[src/rtl/pb_port_pkg.sv]
// Shared definitions for the PicoBlaze port responder: port addresses,
// STATUS/CTRL bit positions and the timer state encoding.
package pb_port_pkg;

   // Port addresses (exact match on port_id)
   localparam logic [7:0] PB_PORT_STATUS    = 8'h00;
   localparam logic [7:0] PB_PORT_DATA      = 8'h01;
   localparam logic [7:0] PB_PORT_RELOAD_LO = 8'h02;
   localparam logic [7:0] PB_PORT_RELOAD_HI = 8'h03;
   localparam logic [7:0] PB_PORT_CTRL      = 8'h04;
   localparam logic [7:0] PB_PORT_LED       = 8'h05;

   // STATUS bit positions
   localparam int unsigned STATUS_TIMER_EVT  = 0;
   localparam int unsigned STATUS_FIFO_EMPTY = 1;
   localparam int unsigned STATUS_FIFO_FULL  = 2;
   localparam int unsigned STATUS_OVERFLOW   = 3;

   // CTRL bit positions; CLR_* bits are write-one actions, not stored
   localparam int unsigned CTRL_TIMER_EN    = 0;
   localparam int unsigned CTRL_FIFO_IRQ_EN = 1;
   localparam int unsigned CTRL_CLR_OVF     = 2;
   localparam int unsigned CTRL_CLR_EVT     = 3;

   // Timer state encoding
   localparam logic [0:0] TMR_IDLE  = 1'b0;
   localparam logic [0:0] TMR_COUNT = 1'b1;

endpackage

[src/rtl/pb_byte_fifo.sv]
// Small byte FIFO with registered head/tail pointers and occupancy count.
// DEPTH must be a power of two (pointers wrap by natural overflow), >= 2.
// Pushes when full and pops when empty are ignored.
module pb_byte_fifo #(
   parameter int unsigned DEPTH = 4
) (
   input  logic                     clk,
   input  logic                     reset_n,
   input  logic                     push,
   input  logic [7:0]               push_data,
   input  logic                     pop,
   output logic [7:0]               head,
   output logic                     full,
   output logic                     empty,
   output logic [$clog2(DEPTH):0]   count
);

   localparam int unsigned AW = $clog2(DEPTH);

   logic [7:0]    mem_q [DEPTH];
   logic [AW-1:0] wr_ptr_q, rd_ptr_q;
   logic [AW:0]   count_q, count_d;
   logic          push_ok, pop_ok;

   assign full    = (count_q == (AW+1)'(DEPTH));
   assign empty   = (count_q == '0);
   assign push_ok = push & ~full;
   assign pop_ok  = pop & ~empty;
   assign head    = mem_q[rd_ptr_q];
   assign count   = count_q;

   // Occupancy next-state
   always_comb begin
      count_d = count_q;
      case ({push_ok, pop_ok})
         2'b10:   count_d = count_q + 1'b1;
         2'b01:   count_d = count_q - 1'b1;
         default: count_d = count_q;
      endcase
   end

   // Pointers and count
   always_ff @(posedge clk or negedge reset_n) begin
      if (!reset_n) begin
         wr_ptr_q <= '0;
         rd_ptr_q <= '0;
         count_q  <= '0;
      end else begin
         if (push_ok) wr_ptr_q <= wr_ptr_q + 1'b1;
         if (pop_ok)  rd_ptr_q <= rd_ptr_q + 1'b1;
         count_q <= count_d;
      end
   end

   // Storage; contents are don't-care until written, so no reset
   always_ff @(posedge clk) begin
      if (push_ok) mem_q[wr_ptr_q] <= push_data;
   end

endmodule

[src/rtl/pb_port_responder.sv]
// PicoBlaze I/O responder: STATUS/DATA/RELOAD/CTRL/LED ports, 4-deep input
// byte FIFO, interval timer and a sticky interrupt cleared by interrupt_ack.
// Build option: define PB_PORT_READBACK_EN to make ports 0x02-0x05 readable.
module pb_port_responder
   import pb_port_pkg::*;
#(
   parameter int unsigned CLK_FREQ_HZ = 25000000,
   parameter int unsigned TICK_HZ     = 1000,
   parameter int unsigned FIFO_DEPTH  = 4
) (
   input  logic       clk,
   input  logic       reset_n,
   input  logic [7:0] port_id,
   input  logic       write_strobe,
   input  logic       read_strobe,
   input  logic [7:0] out_port,
   output logic [7:0] in_port,
   output logic       interrupt,
   input  logic       interrupt_ack,
   input  logic       src_valid,
   input  logic [7:0] src_data,
   output logic       src_ready,
   output logic [7:0] led
);

   localparam int unsigned PRESC_TC = CLK_FREQ_HZ / TICK_HZ - 1;
   localparam int unsigned PRESC_W  = (PRESC_TC > 0) ? $clog2(PRESC_TC + 1) : 1;
   localparam int unsigned CNT_W    = $clog2(FIFO_DEPTH) + 1;

   // Register file
   logic [7:0]  led_q;
   logic [15:0] reload_q;
   logic        timer_en_q, fifo_irq_en_q;
   logic        overflow_q, timer_evt_q;
   logic [7:0]  in_port_q;
   logic        irq_q, irq_cond_q;

   // Timer
   logic [0:0]         tmr_state_q, tmr_state_d;
   logic [15:0]        tmr_cnt_q, tmr_cnt_d;
   logic [PRESC_W-1:0] presc_q, presc_d;
   logic               tick, evt_set;

   // FIFO
   logic             fifo_push, fifo_pop, fifo_full, fifo_empty;
   logic [7:0]       fifo_head;
   logic [CNT_W-1:0] fifo_count;

   logic       wr_reload_lo, wr_reload_hi, wr_ctrl, wr_led, rd_data_port;
   logic       irq_cond;
   logic [7:0] rd_data;

   assign wr_reload_lo = write_strobe & (port_id == PB_PORT_RELOAD_LO);
   assign wr_reload_hi = write_strobe & (port_id == PB_PORT_RELOAD_HI);
   assign wr_ctrl      = write_strobe & (port_id == PB_PORT_CTRL);
   assign wr_led       = write_strobe & (port_id == PB_PORT_LED);
   assign rd_data_port = read_strobe & (port_id == PB_PORT_DATA);

   assign src_ready = (fifo_count != CNT_W'(FIFO_DEPTH));
   assign fifo_push = src_valid & src_ready;
   // Empty-pop is dropped; a same-cycle push into an empty FIFO still lands
   assign fifo_pop  = rd_data_port & ~fifo_empty;

   pb_byte_fifo #(
      .DEPTH (FIFO_DEPTH)
   ) u_fifo (
      .clk       (clk),
      .reset_n   (reset_n),
      .push      (fifo_push),
      .push_data (src_data),
      .pop       (fifo_pop),
      .head      (fifo_head),
      .full      (fifo_full),
      .empty     (fifo_empty),
      .count     (fifo_count)
   );

   // Processor-writable configuration registers
   always_ff @(posedge clk or negedge reset_n) begin
      if (!reset_n) begin
         reload_q      <= 16'h0000;
         timer_en_q    <= 1'b0;
         fifo_irq_en_q <= 1'b0;
         led_q         <= 8'h00;
      end else begin
         if (wr_reload_lo) reload_q[7:0]  <= out_port;
         if (wr_reload_hi) reload_q[15:8] <= out_port;
         if (wr_ctrl) begin
            timer_en_q    <= out_port[CTRL_TIMER_EN];
            fifo_irq_en_q <= out_port[CTRL_FIFO_IRQ_EN];
         end
         if (wr_led) led_q <= out_port;
      end
   end

   // Sticky flags; a set event beats a same-cycle clear
   always_ff @(posedge clk or negedge reset_n) begin
      if (!reset_n) begin
         overflow_q  <= 1'b0;
         timer_evt_q <= 1'b0;
      end else begin
         if (src_valid & ~src_ready)                 overflow_q <= 1'b1;
         else if (wr_ctrl & out_port[CTRL_CLR_OVF])  overflow_q <= 1'b0;
         if (evt_set)                                timer_evt_q <= 1'b1;
         else if (wr_ctrl & out_port[CTRL_CLR_EVT])  timer_evt_q <= 1'b0;
      end
   end

   assign tick = (presc_q == PRESC_W'(PRESC_TC));

   // Timer next-state: reload ticks per event, reload sampled at each wrap
   always_comb begin
      tmr_state_d = tmr_state_q;
      tmr_cnt_d   = tmr_cnt_q;
      presc_d     = presc_q;
      evt_set     = 1'b0;
      case (tmr_state_q)
         TMR_IDLE: begin
            if (timer_en_q && (reload_q != 16'h0000)) begin
               tmr_state_d = TMR_COUNT;
               tmr_cnt_d   = reload_q;
               presc_d     = '0;
            end
         end
         TMR_COUNT: begin
            if (!timer_en_q || (reload_q == 16'h0000)) begin
               tmr_state_d = TMR_IDLE;
            end else if (tick) begin
               presc_d = '0;
               if (tmr_cnt_q == 16'd1) begin
                  evt_set   = 1'b1;
                  tmr_cnt_d = reload_q;
               end else begin
                  tmr_cnt_d = tmr_cnt_q - 16'd1;
               end
            end else begin
               presc_d = presc_q + 1'b1;
            end
         end
         default: tmr_state_d = TMR_IDLE;
      endcase
   end

   // Timer state registers
   always_ff @(posedge clk or negedge reset_n) begin
      if (!reset_n) begin
         tmr_state_q <= TMR_IDLE;
         tmr_cnt_q   <= 16'h0000;
         presc_q     <= '0;
      end else begin
         tmr_state_q <= tmr_state_d;
         tmr_cnt_q   <= tmr_cnt_d;
         presc_q     <= presc_d;
      end
   end

   assign irq_cond = timer_evt_q | (fifo_irq_en_q & ~fifo_empty);

   // Interrupt: set on rising edge of the request, cleared by ack (set wins)
   always_ff @(posedge clk or negedge reset_n) begin
      if (!reset_n) begin
         irq_cond_q <= 1'b0;
         irq_q      <= 1'b0;
      end else begin
         irq_cond_q <= irq_cond;
         if (irq_cond & ~irq_cond_q) irq_q <= 1'b1;
         else if (interrupt_ack)     irq_q <= 1'b0;
      end
   end

   // Read-data decode from the current port_id
   always_comb begin
      rd_data = 8'h00;
      case (port_id)
         PB_PORT_STATUS: begin
            rd_data[STATUS_TIMER_EVT]  = timer_evt_q;
            rd_data[STATUS_FIFO_EMPTY] = fifo_empty;
            rd_data[STATUS_FIFO_FULL]  = fifo_full;
            rd_data[STATUS_OVERFLOW]   = overflow_q;
         end
         PB_PORT_DATA: rd_data = fifo_empty ? 8'h00 : fifo_head;
`ifdef PB_PORT_READBACK_EN
         PB_PORT_RELOAD_LO: rd_data = reload_q[7:0];
         PB_PORT_RELOAD_HI: rd_data = reload_q[15:8];
         PB_PORT_CTRL:      rd_data = {6'b000000, fifo_irq_en_q, timer_en_q};
         PB_PORT_LED:       rd_data = led_q;
`endif
         default: rd_data = 8'h00;
      endcase
   end

   // Registered read path: one cycle from port_id to in_port
   always_ff @(posedge clk or negedge reset_n) begin
      if (!reset_n) in_port_q <= 8'h00;
      else          in_port_q <= rd_data;
   end

   assign in_port   = in_port_q;
   assign interrupt = irq_q;
   assign led       = led_q;

endmodule

[config.mk]
export PLATFORM = asap7
export DESIGN_NAME = pb_port_responder
export DESIGN_NICKNAME = d
export VERILOG_FILES = /design/src/rtl/pb_port_pkg.sv /design/src/rtl/pb_byte_fifo.sv /design/src/rtl/pb_port_responder.sv
export SDC_FILE = /design/constraint.sdc
export NUM_CORES = 1
export LEC_CHECK = 0
export BUFFER_PORTS_ARGS = -buffer_cell BUFx2_ASAP7_75t_R
export CAP_MARGIN = 20
export CORE_ASPECT_RATIO = 1.75
export CORE_MARGIN = 2
export CORE_UTILIZATION = 55
export CORNER = TC
export DETAILED_ROUTE_END_ITERATION = 10
export PLACE_DENSITY = 0.87
export SYNTH_ARGS = -nofsm -noshare
export SYNTH_HDL_FRONTEND = slang
export SYNTH_SLANG_ARGS = --single-unit
[constraint.sdc]
# times in ps, capacitances in fF
create_clock -name clk -period 347 [get_ports clk]
set_clock_uncertainty 15 [all_clocks]
set_input_delay 17.35 -clock clk [delete_from_list [all_inputs] [get_ports clk]]
set_output_delay 17.35 -clock clk [all_outputs]
set_load 2 [all_outputs]
==> results of run 1 <==
layout make-up:
type,instances,area [sq um],area share
multi-input combinational,362,37.0,0.367
tie,77,3.37,0.0334
sequential,109,38.5,0.383
tap,118,3.44,0.0342
inverter,88,3.85,0.0382
clock buffer,9,0.919,0.00912
timing repair buffer,160,12.2,0.121
clock inverter,7,1.40,0.0139
how the worst max path moves through the flow:
stage	start	cells after the start	endpoint	slack, ps
2_1_floorplan	presc_q[0]	6	tmr_cnt_q[2]	25
3_3_place_gp	presc_q[2]	6	tmr_cnt_q[14]	37
3_5_place_dp	presc_q[1]	6	tmr_cnt_q[14]	34
4_1_cts	presc_q[1]	6	tmr_cnt_q[0]	26
5_1_grt	presc_q[1]	6	tmr_cnt_q[0]	18
6_report	presc_q[1]	6	tmr_cnt_q[0]	22
critical path: stages, from the launching register on:
cell and delay [ps]:
DFFASRHQNx1 67, OR4x1 40, OR4x1 39, OR4x1 42, BUFx6f 28, NAND2x2 34, OA211x2 38
flip-flops by register name, indices dropped and copies added, names as in the netlist:
name and count:
in_port 8, tmr_cnt_q 16, u_fifo.rd_ptr_q 2, presc_q 15, interrupt 1, timer_evt_q 1
u_fifo.mem_q 32, tmr_state_q 1, irq_cond_q 1, overflow_q 1, timer_en_q 1, led 8
fifo_irq_en_q 1, reload_q 16, u_fifo.count 3, u_fifo.wr_ptr_q 2
power by group through the flow:
stage	logic, mW	registers (mW)	clock network (mW)
final	0.393	0.550	0.204
after global routing	0.407	0.554	0.214
after CTS	0.383	0.548	0.204
after detailed placement	0.350	0.561	0
after global placement	0.342	0.559	0
after floorplan	0.299	0.553	0
kinds of logic (layout without fill, tap and decap cells):
group                  count (synthesis)  count (layout)  share of synthesized area
flip-flops                           109             109                      0.468
XOR/XNOR                              10              10                     0.0195
other                                  1              77                   0.000531
AND/OR/NAND/NOR                      188             188                      0.214
AO/OA/AOI/OAI                        164             164                      0.216
buffers and inverters                125             264                     0.0823
stage by stage:
stage,worst slack (ps),instance area (sq um),util
final,21.7,101,0.689
after global routing,18.5,101,0.689
after CTS,26.3,101,0.689
after detailed placement,34.2,92.0,0.629
after global placement,37.3,92.0,0.629
after floorplan,24.8,85.7,-
Yosys cell counts:
cell / count
INVx1: 88
DFFASRHQNx1: 77
AO21x1: 52
NAND2x1: 52
NOR2x1: 39
OA21x2: 34
DFFHQNx1: 32
BUFx2: 31
OA211x2: 23
AND3x1: 20
AND4x1: 20
AO32x1: 18
OR4x1: 13
OR3x1: 11
AND2x2: 10
OAI21x1: 10
AO22x1: 8
OR2x2: 7
OR5x1: 7
AOI22x1: 6
XNOR2x2: 6
AO22x2: 5
AOI21x1: 4
XOR2x2: 4
AND5x1: 3
BUFx3: 3
NAND3x1: 3
BUFx6f: 2
OAI22x1: 2
AND2x4: 1
AO221x1: 1
AO31x2: 1
BUFx4f: 1
NAND2x2: 1
NOR3x1: 1
TIEHIx1: 1
per-layer routing:
metal | up-vias | global-route usage | part of all wire
M1 | 2389 | - | -
M2 | 3448 | 0.141 | 0.29
M3 | 428 | 0.198 | 0.59
M4 | 51 | 0.0206 | 0.081
M5 | 0 | 0.0207 | 0.029
M6 | 0 | 0 | 0
M7 | - | 0 | 0
timing repair:
item	4_1_cts	5_1_grt
endpoints found under the hold margin	101	0
setup buffers	0	0
hold buffers	88	0
==> summary.md, run 1 <==
| Metric | Value |
|---|---|
| Dpl cells | `826` |
| Power Dens Cells | `11,400 mW/mm^2` |
| Routed length per placed instance | `1.92 um` |
| # DRC | `0` |
| Sw Share | `0.355` |
| Synth Cell Area | `82.3 sq um` |
| Vias per inst | `6.79` |
| Final Setup Violations | `0` |
| Pint | `0.739 mW` |
| Starting density of the core | `0.563` |
| Core Box Area | `146 sq um` |
| RR Endpoint | `tmr_cnt_q[0]` |
| Gates resized, CTS repair | `0` |
| CTS tree | `built` |
| WHS Path Cells | `5` |
| Worst r2r path cells | `6` |
| Combinational share of power | `0.342` |
| Synth area leaders | `DFFASRHQNx1 (35%), DFFHQNx1 (11%), AO21x1 (5.5%)` |
| GRT Resource Usage Total | `0.0798` |
| Yosys warnings | `1` |
| IO Pins | `48` |
| Hold EP | `led[6]` |
| Slew @ Worst Pin | `132 ps` |
| Drt pass-1 iters | `4` |
| RR Startpoint | `presc_q[1]` |
| Flop pwr share | `0.480` |
| Max Fclk | `3.07 GHz` |
| Non-Filler Instances | `930` |
| Synthesized instance count | `597` |
| Slew Limit Fails | `0` |
| Hold Slack | `4.97 ps` |
| Worst-Skew Late Latency | `69 ps` |
| Dpl hpwl | `1270 um` |
| RSZ-0062 raised after global routing | `false` |
| Max-Cap Viols | `0` |
| Largest net degree at the start of global routing | `50` |
| Post-layout net count | `837` |
| Commonest cells after routing, fill and taps aside | `BUFx2 (135), INVx1 (88), DFFASRHQNx1 (77), TIEHIx1 (77)` |
| Sequential fraction of the synthesis area | `0.468` |
| Setup TNS | `0 ps` |
| CP Launch Type | `register` |
| Leakage Power | `79.0 nW` |
| Clock power share | `0.178` |
| Area leader, netlist | `DFFASRHQNx1` |
| Slew HR | `0.588` |
| M4 wire length | `145 um` |
| Crit Path Max Fanout | `20` |
| Std-Cell Rows | `59` |
| Reg2Reg Setup Slack | `22 ps` |
| Post-Syn Area per Cell | `0.138 sq um` |
| Gr ovfl total | `0` |
| First-pass GRT wire length | `2880 um` |
| Final Total Pwr | `1.15 mW` |
| Critical Path End Type | `register` |
| Layout cell share with drive strength beyond 1 | `0.330` |
| Clk buf depth | `2` |
| Most common cell after layout, fill and taps aside | `BUFx2` |
| Die ar. | `267 sq um` |
| Synth Register Bits | `109` |
| Clock Tree Root | `BUFx4` |
| Yosys top cell area share | `0.355` |
| WL M3 | `1060 um` |
| Fillers | `659` |
| Placer Congestion | `0.597` |
| Die width | `13.2 um` |
| Die Y | `20.2 um` |
| Period utilization | `0.938` |
| Vias in the first global route | `5,993` |
| CTS H-Tree Depth | `3` |
| Final Hold Fails | `0` |
| Antenna Cells | `0` |
| Clock sink count | `109` |
| Psw | `0.407 mW` |
| Peak VDD IR | `3450 uV` |
| Hold Path Class | `input port to register` |
| HP Start | `out_port[6]` |
| Remaining antenna violation count after routing | `0` |
| Status | `complete, no violations` |
| Drt initial violations | `200` |
| Total Wirelength | `1780 um` |
| Synth unique cells | `36` |
| CTS buffer count | `9` |
| Worst-path clk slew | `35 ps` |
| Area Overhead vs Synth | `22.3%` |
| WL M2 | `526 um` |
| WP data required | `383 ps` |
| Kind of critical path | `register to register` |
| Arr. time, crit path | `361 ps` |
| Number of port buffers | `47` |
| Tmin final | `325 ps` |
| Vias | `6,316` |
No activity file was read; power rests on OpenSTA's default activity.
==> run 2: changes to the inputs <==
- SYNTH_HIERARCHICAL: default -> 1
- SYNTH_MINIMUM_KEEP_SIZE: default -> 0
==> run 2 against run 1 <==
Net effect:
- synthesized cell count increased by 1.7%
- sequential power down 1%
- total power up 4.2%
- sequential cell count stayed put
- setup slack got worse by 15 ps
- via count is 1.6% higher
- routed wire length up 1.7%
- sequential share of layout area fell by 0.87 points
- critical path type unchanged
==> summary.md, run 2 <==
| Metric | Value |
|---|---|
| First-pass GRT wire length | `2890 um` |
| Design Area, Final | `103 sq um` |
| Synthesized instance count | `607` |
| Vias per inst | `6.81` |
| Biggest regs | `u_fifo/mem_q (32), reload_q (16), tmr_cnt_q (16)` |
| Std-Cell Rows | `60` |
| Placer Congestion | `0.610` |
| Crit Path Max Fanout | `25` |
| Die ar. | `276 sq um` |
| Routed length per placed instance | `1.93 um` |
| # DRC | `0` |
| Max reg flops | `32` |
| Commonest cells after routing, fill and taps aside | `BUFx2 (134), INVx1 (81), DFFASRHQNx1 (77), TIEHIx1 (77), NAND2x1 (63)` |
| Leakage Power | `82.7 nW` |
| Slew Limit Fails | `0` |
| Most common cell after layout, fill and taps aside | `BUFx2` |
| WL M2 | `548 um` |
| RSZ-0062 raised after global routing | `false` |
| Drt pass-1 iters | `4` |
| Slew HR | `0.556` |
| Largest net degree at the start of global routing | `49` |
| Yosys top cell area share | `0.340` |
| Tmin final | `340 ps` |
| WP data required | `401 ps` |
| Post-Syn Area per Cell | `0.141 sq um` |
| Worst-path clk slew | `36 ps` |
| Core Box Area | `151 sq um` |
| M4 wire length | `156 um` |
| WL M3 | `1050 um` |
| Power Dens Cells | `11,600 mW/mm^2` |
| Vias in the first global route | `6,043` |
| Critical Path End Type | `register` |
| Die Y | `20.5 um` |
| CTS buffer count | `9` |
| Area Overhead vs Synth | `20.2%` |
| Peak VDD IR | `3570 uV` |
| Largest Register | `u_fifo/mem_q` |
| Total Wirelength | `1810 um` |
| Final Total Pwr | `1.20 mW` |
| Die width | `13.4 um` |
| Remaining antenna violation count after routing | `0` |
| Drt initial violations | `245` |
| Max-Cap Viols | `0` |
| Synth Cell Area | `85.7 sq um` |
| Final Setup Violations | `0` |
| Sequential fraction of the synthesis area | `0.449` |
| Post-layout net count | `847` |
| Number of port buffers | `47` |
| Clk buf depth | `2` |
| Fillers | `649` |
| RR Startpoint | `presc_q[0]` |
| Commonest cells post-synth | `INVx1 (81), DFFASRHQNx1 (77), NAND2x1 (63)` |
| Worst-Skew Late Latency | `70 ps` |
| CP Capture Point | `presc_q[5]` |
| Synth Register Bits | `109` |
| Area leader, netlist | `DFFASRHQNx1` |
| Vias | `6,419` |
| Placed Instance Area | `93.6 sq um` |
| Worst r2r path cells | `5` |
| Starting density of the core | `0.566` |
| Max Fclk | `2.94 GHz` |
| CTS tree | `built` |
| Clock Tree Root | `BUFx4` |
| Slew @ Worst Pin | `142 ps` |
| Hold Path Class | `input port to register` |
| Arr. time, crit path | `394 ps` |
| Crit. Startpoint | `presc_q[0]` |
| Layout cell share with drive strength beyond 1 | `0.386` |
| Antenna Cells | `0` |
| Yosys warnings | `33` |
| Synth unique cells | `44` |
| CTS H-Tree Depth | `3` |
| IO Pins | `48` |
| Dpl hpwl | `1290 um` |
| Gr ovfl total | `0` |
| Synth area leaders | `DFFASRHQNx1 (34%), DFFHQNx1 (11%), NAND2x1 (6.4%)` |
| Fraction of registers with async set/reset | `0.706` |
| Kind of critical path | `register to register` |
| Final Hold Fails | `0` |
| GRT Resource Usage Total | `0.0787` |
| Finished Core Util | `0.681` |
| Predominant post-synthesis flop cell | `DFFASRHQNx1` |
| Status | `complete, no violations` |
| RR Endpoint | `presc_q[5]` |
| Most common cell in the synthesized netlist | `INVx1` |
| Clock sink count | `109` |
| CP Launch Type | `register` |
| Period utilization | `0.981` |
| Reg2Reg Setup Slack | `7 ps` |
[run 2: cell count changes in the layout (fill, tap and decap cells not counted), moves of 5 or more]
cell     delta
AND2x2     +14
AND3x1     +11
AO21x1     -16
AO22x1      -5
AO22x2      -5
AO32x1     -12
AOI21x1     +7
INVx1       -7
NAND2x1    +11
NOR2x1     -19
OA21x2     +20
OA22x2      +7
OR4x1       -5
[run 2: metal layers]
| layer | track usage | part of all wire | up-vias |
|---|---|---|---|
| M2 | 0.148 | 0.30 | 3538 |
| M4 | 0.0207 | 0.086 | 52 |
| M5 | 0.0191 | 0.030 | 0 |
| M6 | 0 | 0 | 0 |
| M1 | - | - | 2420 |
| M7 | 0 | 0 | - |
| M3 | 0.189 | 0.58 | 409 |
[run 2: cell families (layout without fill, tap and decap cells)]
| family | after synthesis | in the layout | synth area share |
|---|---|---|---|
| AOI/OAI and AO/OA | 174 | 174 | 0.233 |
| DFF | 109 | 109 | 0.449 |
| other | 2 | 77 | 0.00102 |
| xor gates and xnor gates | 5 | 5 | 0.00935 |
| buffers and inverters | 118 | 257 | 0.0896 |
| and+or+nand+nor | 199 | 200 | 0.218 |
[run 2: worst min path at each step]
stage                         end        from  depth (start not counted)  slack [ps]
CTS                 fifo_irq_en_q  port_id[0]                          4         0.4
finish              fifo_irq_en_q  port_id[0]                          4           5
global placement    tmr_cnt_q[10]     reset_n                          1          29
detailed placement  tmr_cnt_q[10]     reset_n                          1          28
global route        fifo_irq_en_q  port_id[0]                          4           2
floorplan           fifo_irq_en_q     reset_n                          0         -19
[run 2: cell type report]
class                   instances  area (sq um)  share of cell area
clock buffers                   9         0.919             0.00892
clock inverters                 7          1.43              0.0139
inverters                      84          3.75              0.0364
multi-input cells             379          39.6               0.384
flip-flops and latches        109          38.5               0.374
well taps                     120          3.50              0.0340
tie cells                      77          3.37              0.0327
repair buffers                157          12.0               0.116
[run 2: critical path, cell delays in order (launching register included)]
cell and delay, ps:
DFFASRHQNx1 84, NOR2x1 27, AND5x1 49, AO31x2 60
NAND2x2 43, OA211x2 53
[run 2: report_power, final]
group / internal, mW / switching, mW
Sequential: 0.465 / 0.0792
Combinational: 0.241 / 0.200
Clock: 0.0649 / 0.146
[run 2: timing repair]
action,4_1_cts,5_1_grt
pin swaps,1,4
hold buffers,86,1
endpoints found under the setup margin,2,14
setup buffers,0,6
cloned,0,1
gates resized for setup,0,1
hold endpoints to repair,99,1
[run 2: metrics by stage]
step / worst slack (ps) / hold slack, ps / TNS (ps) / std cells
finish: 6.72 / 4.62 / 0 / 942
global route: 1.28 / 1.92 / 0 / 942
CTS: 3.45 / 0.382 / 0 / 934
detailed placement: -2.83 / 27.9 / -5.24 / 832
global placement: 1.59 / 28.8 / 0 / 832
floorplan: 20.3 / -18.8 / 0 / 682
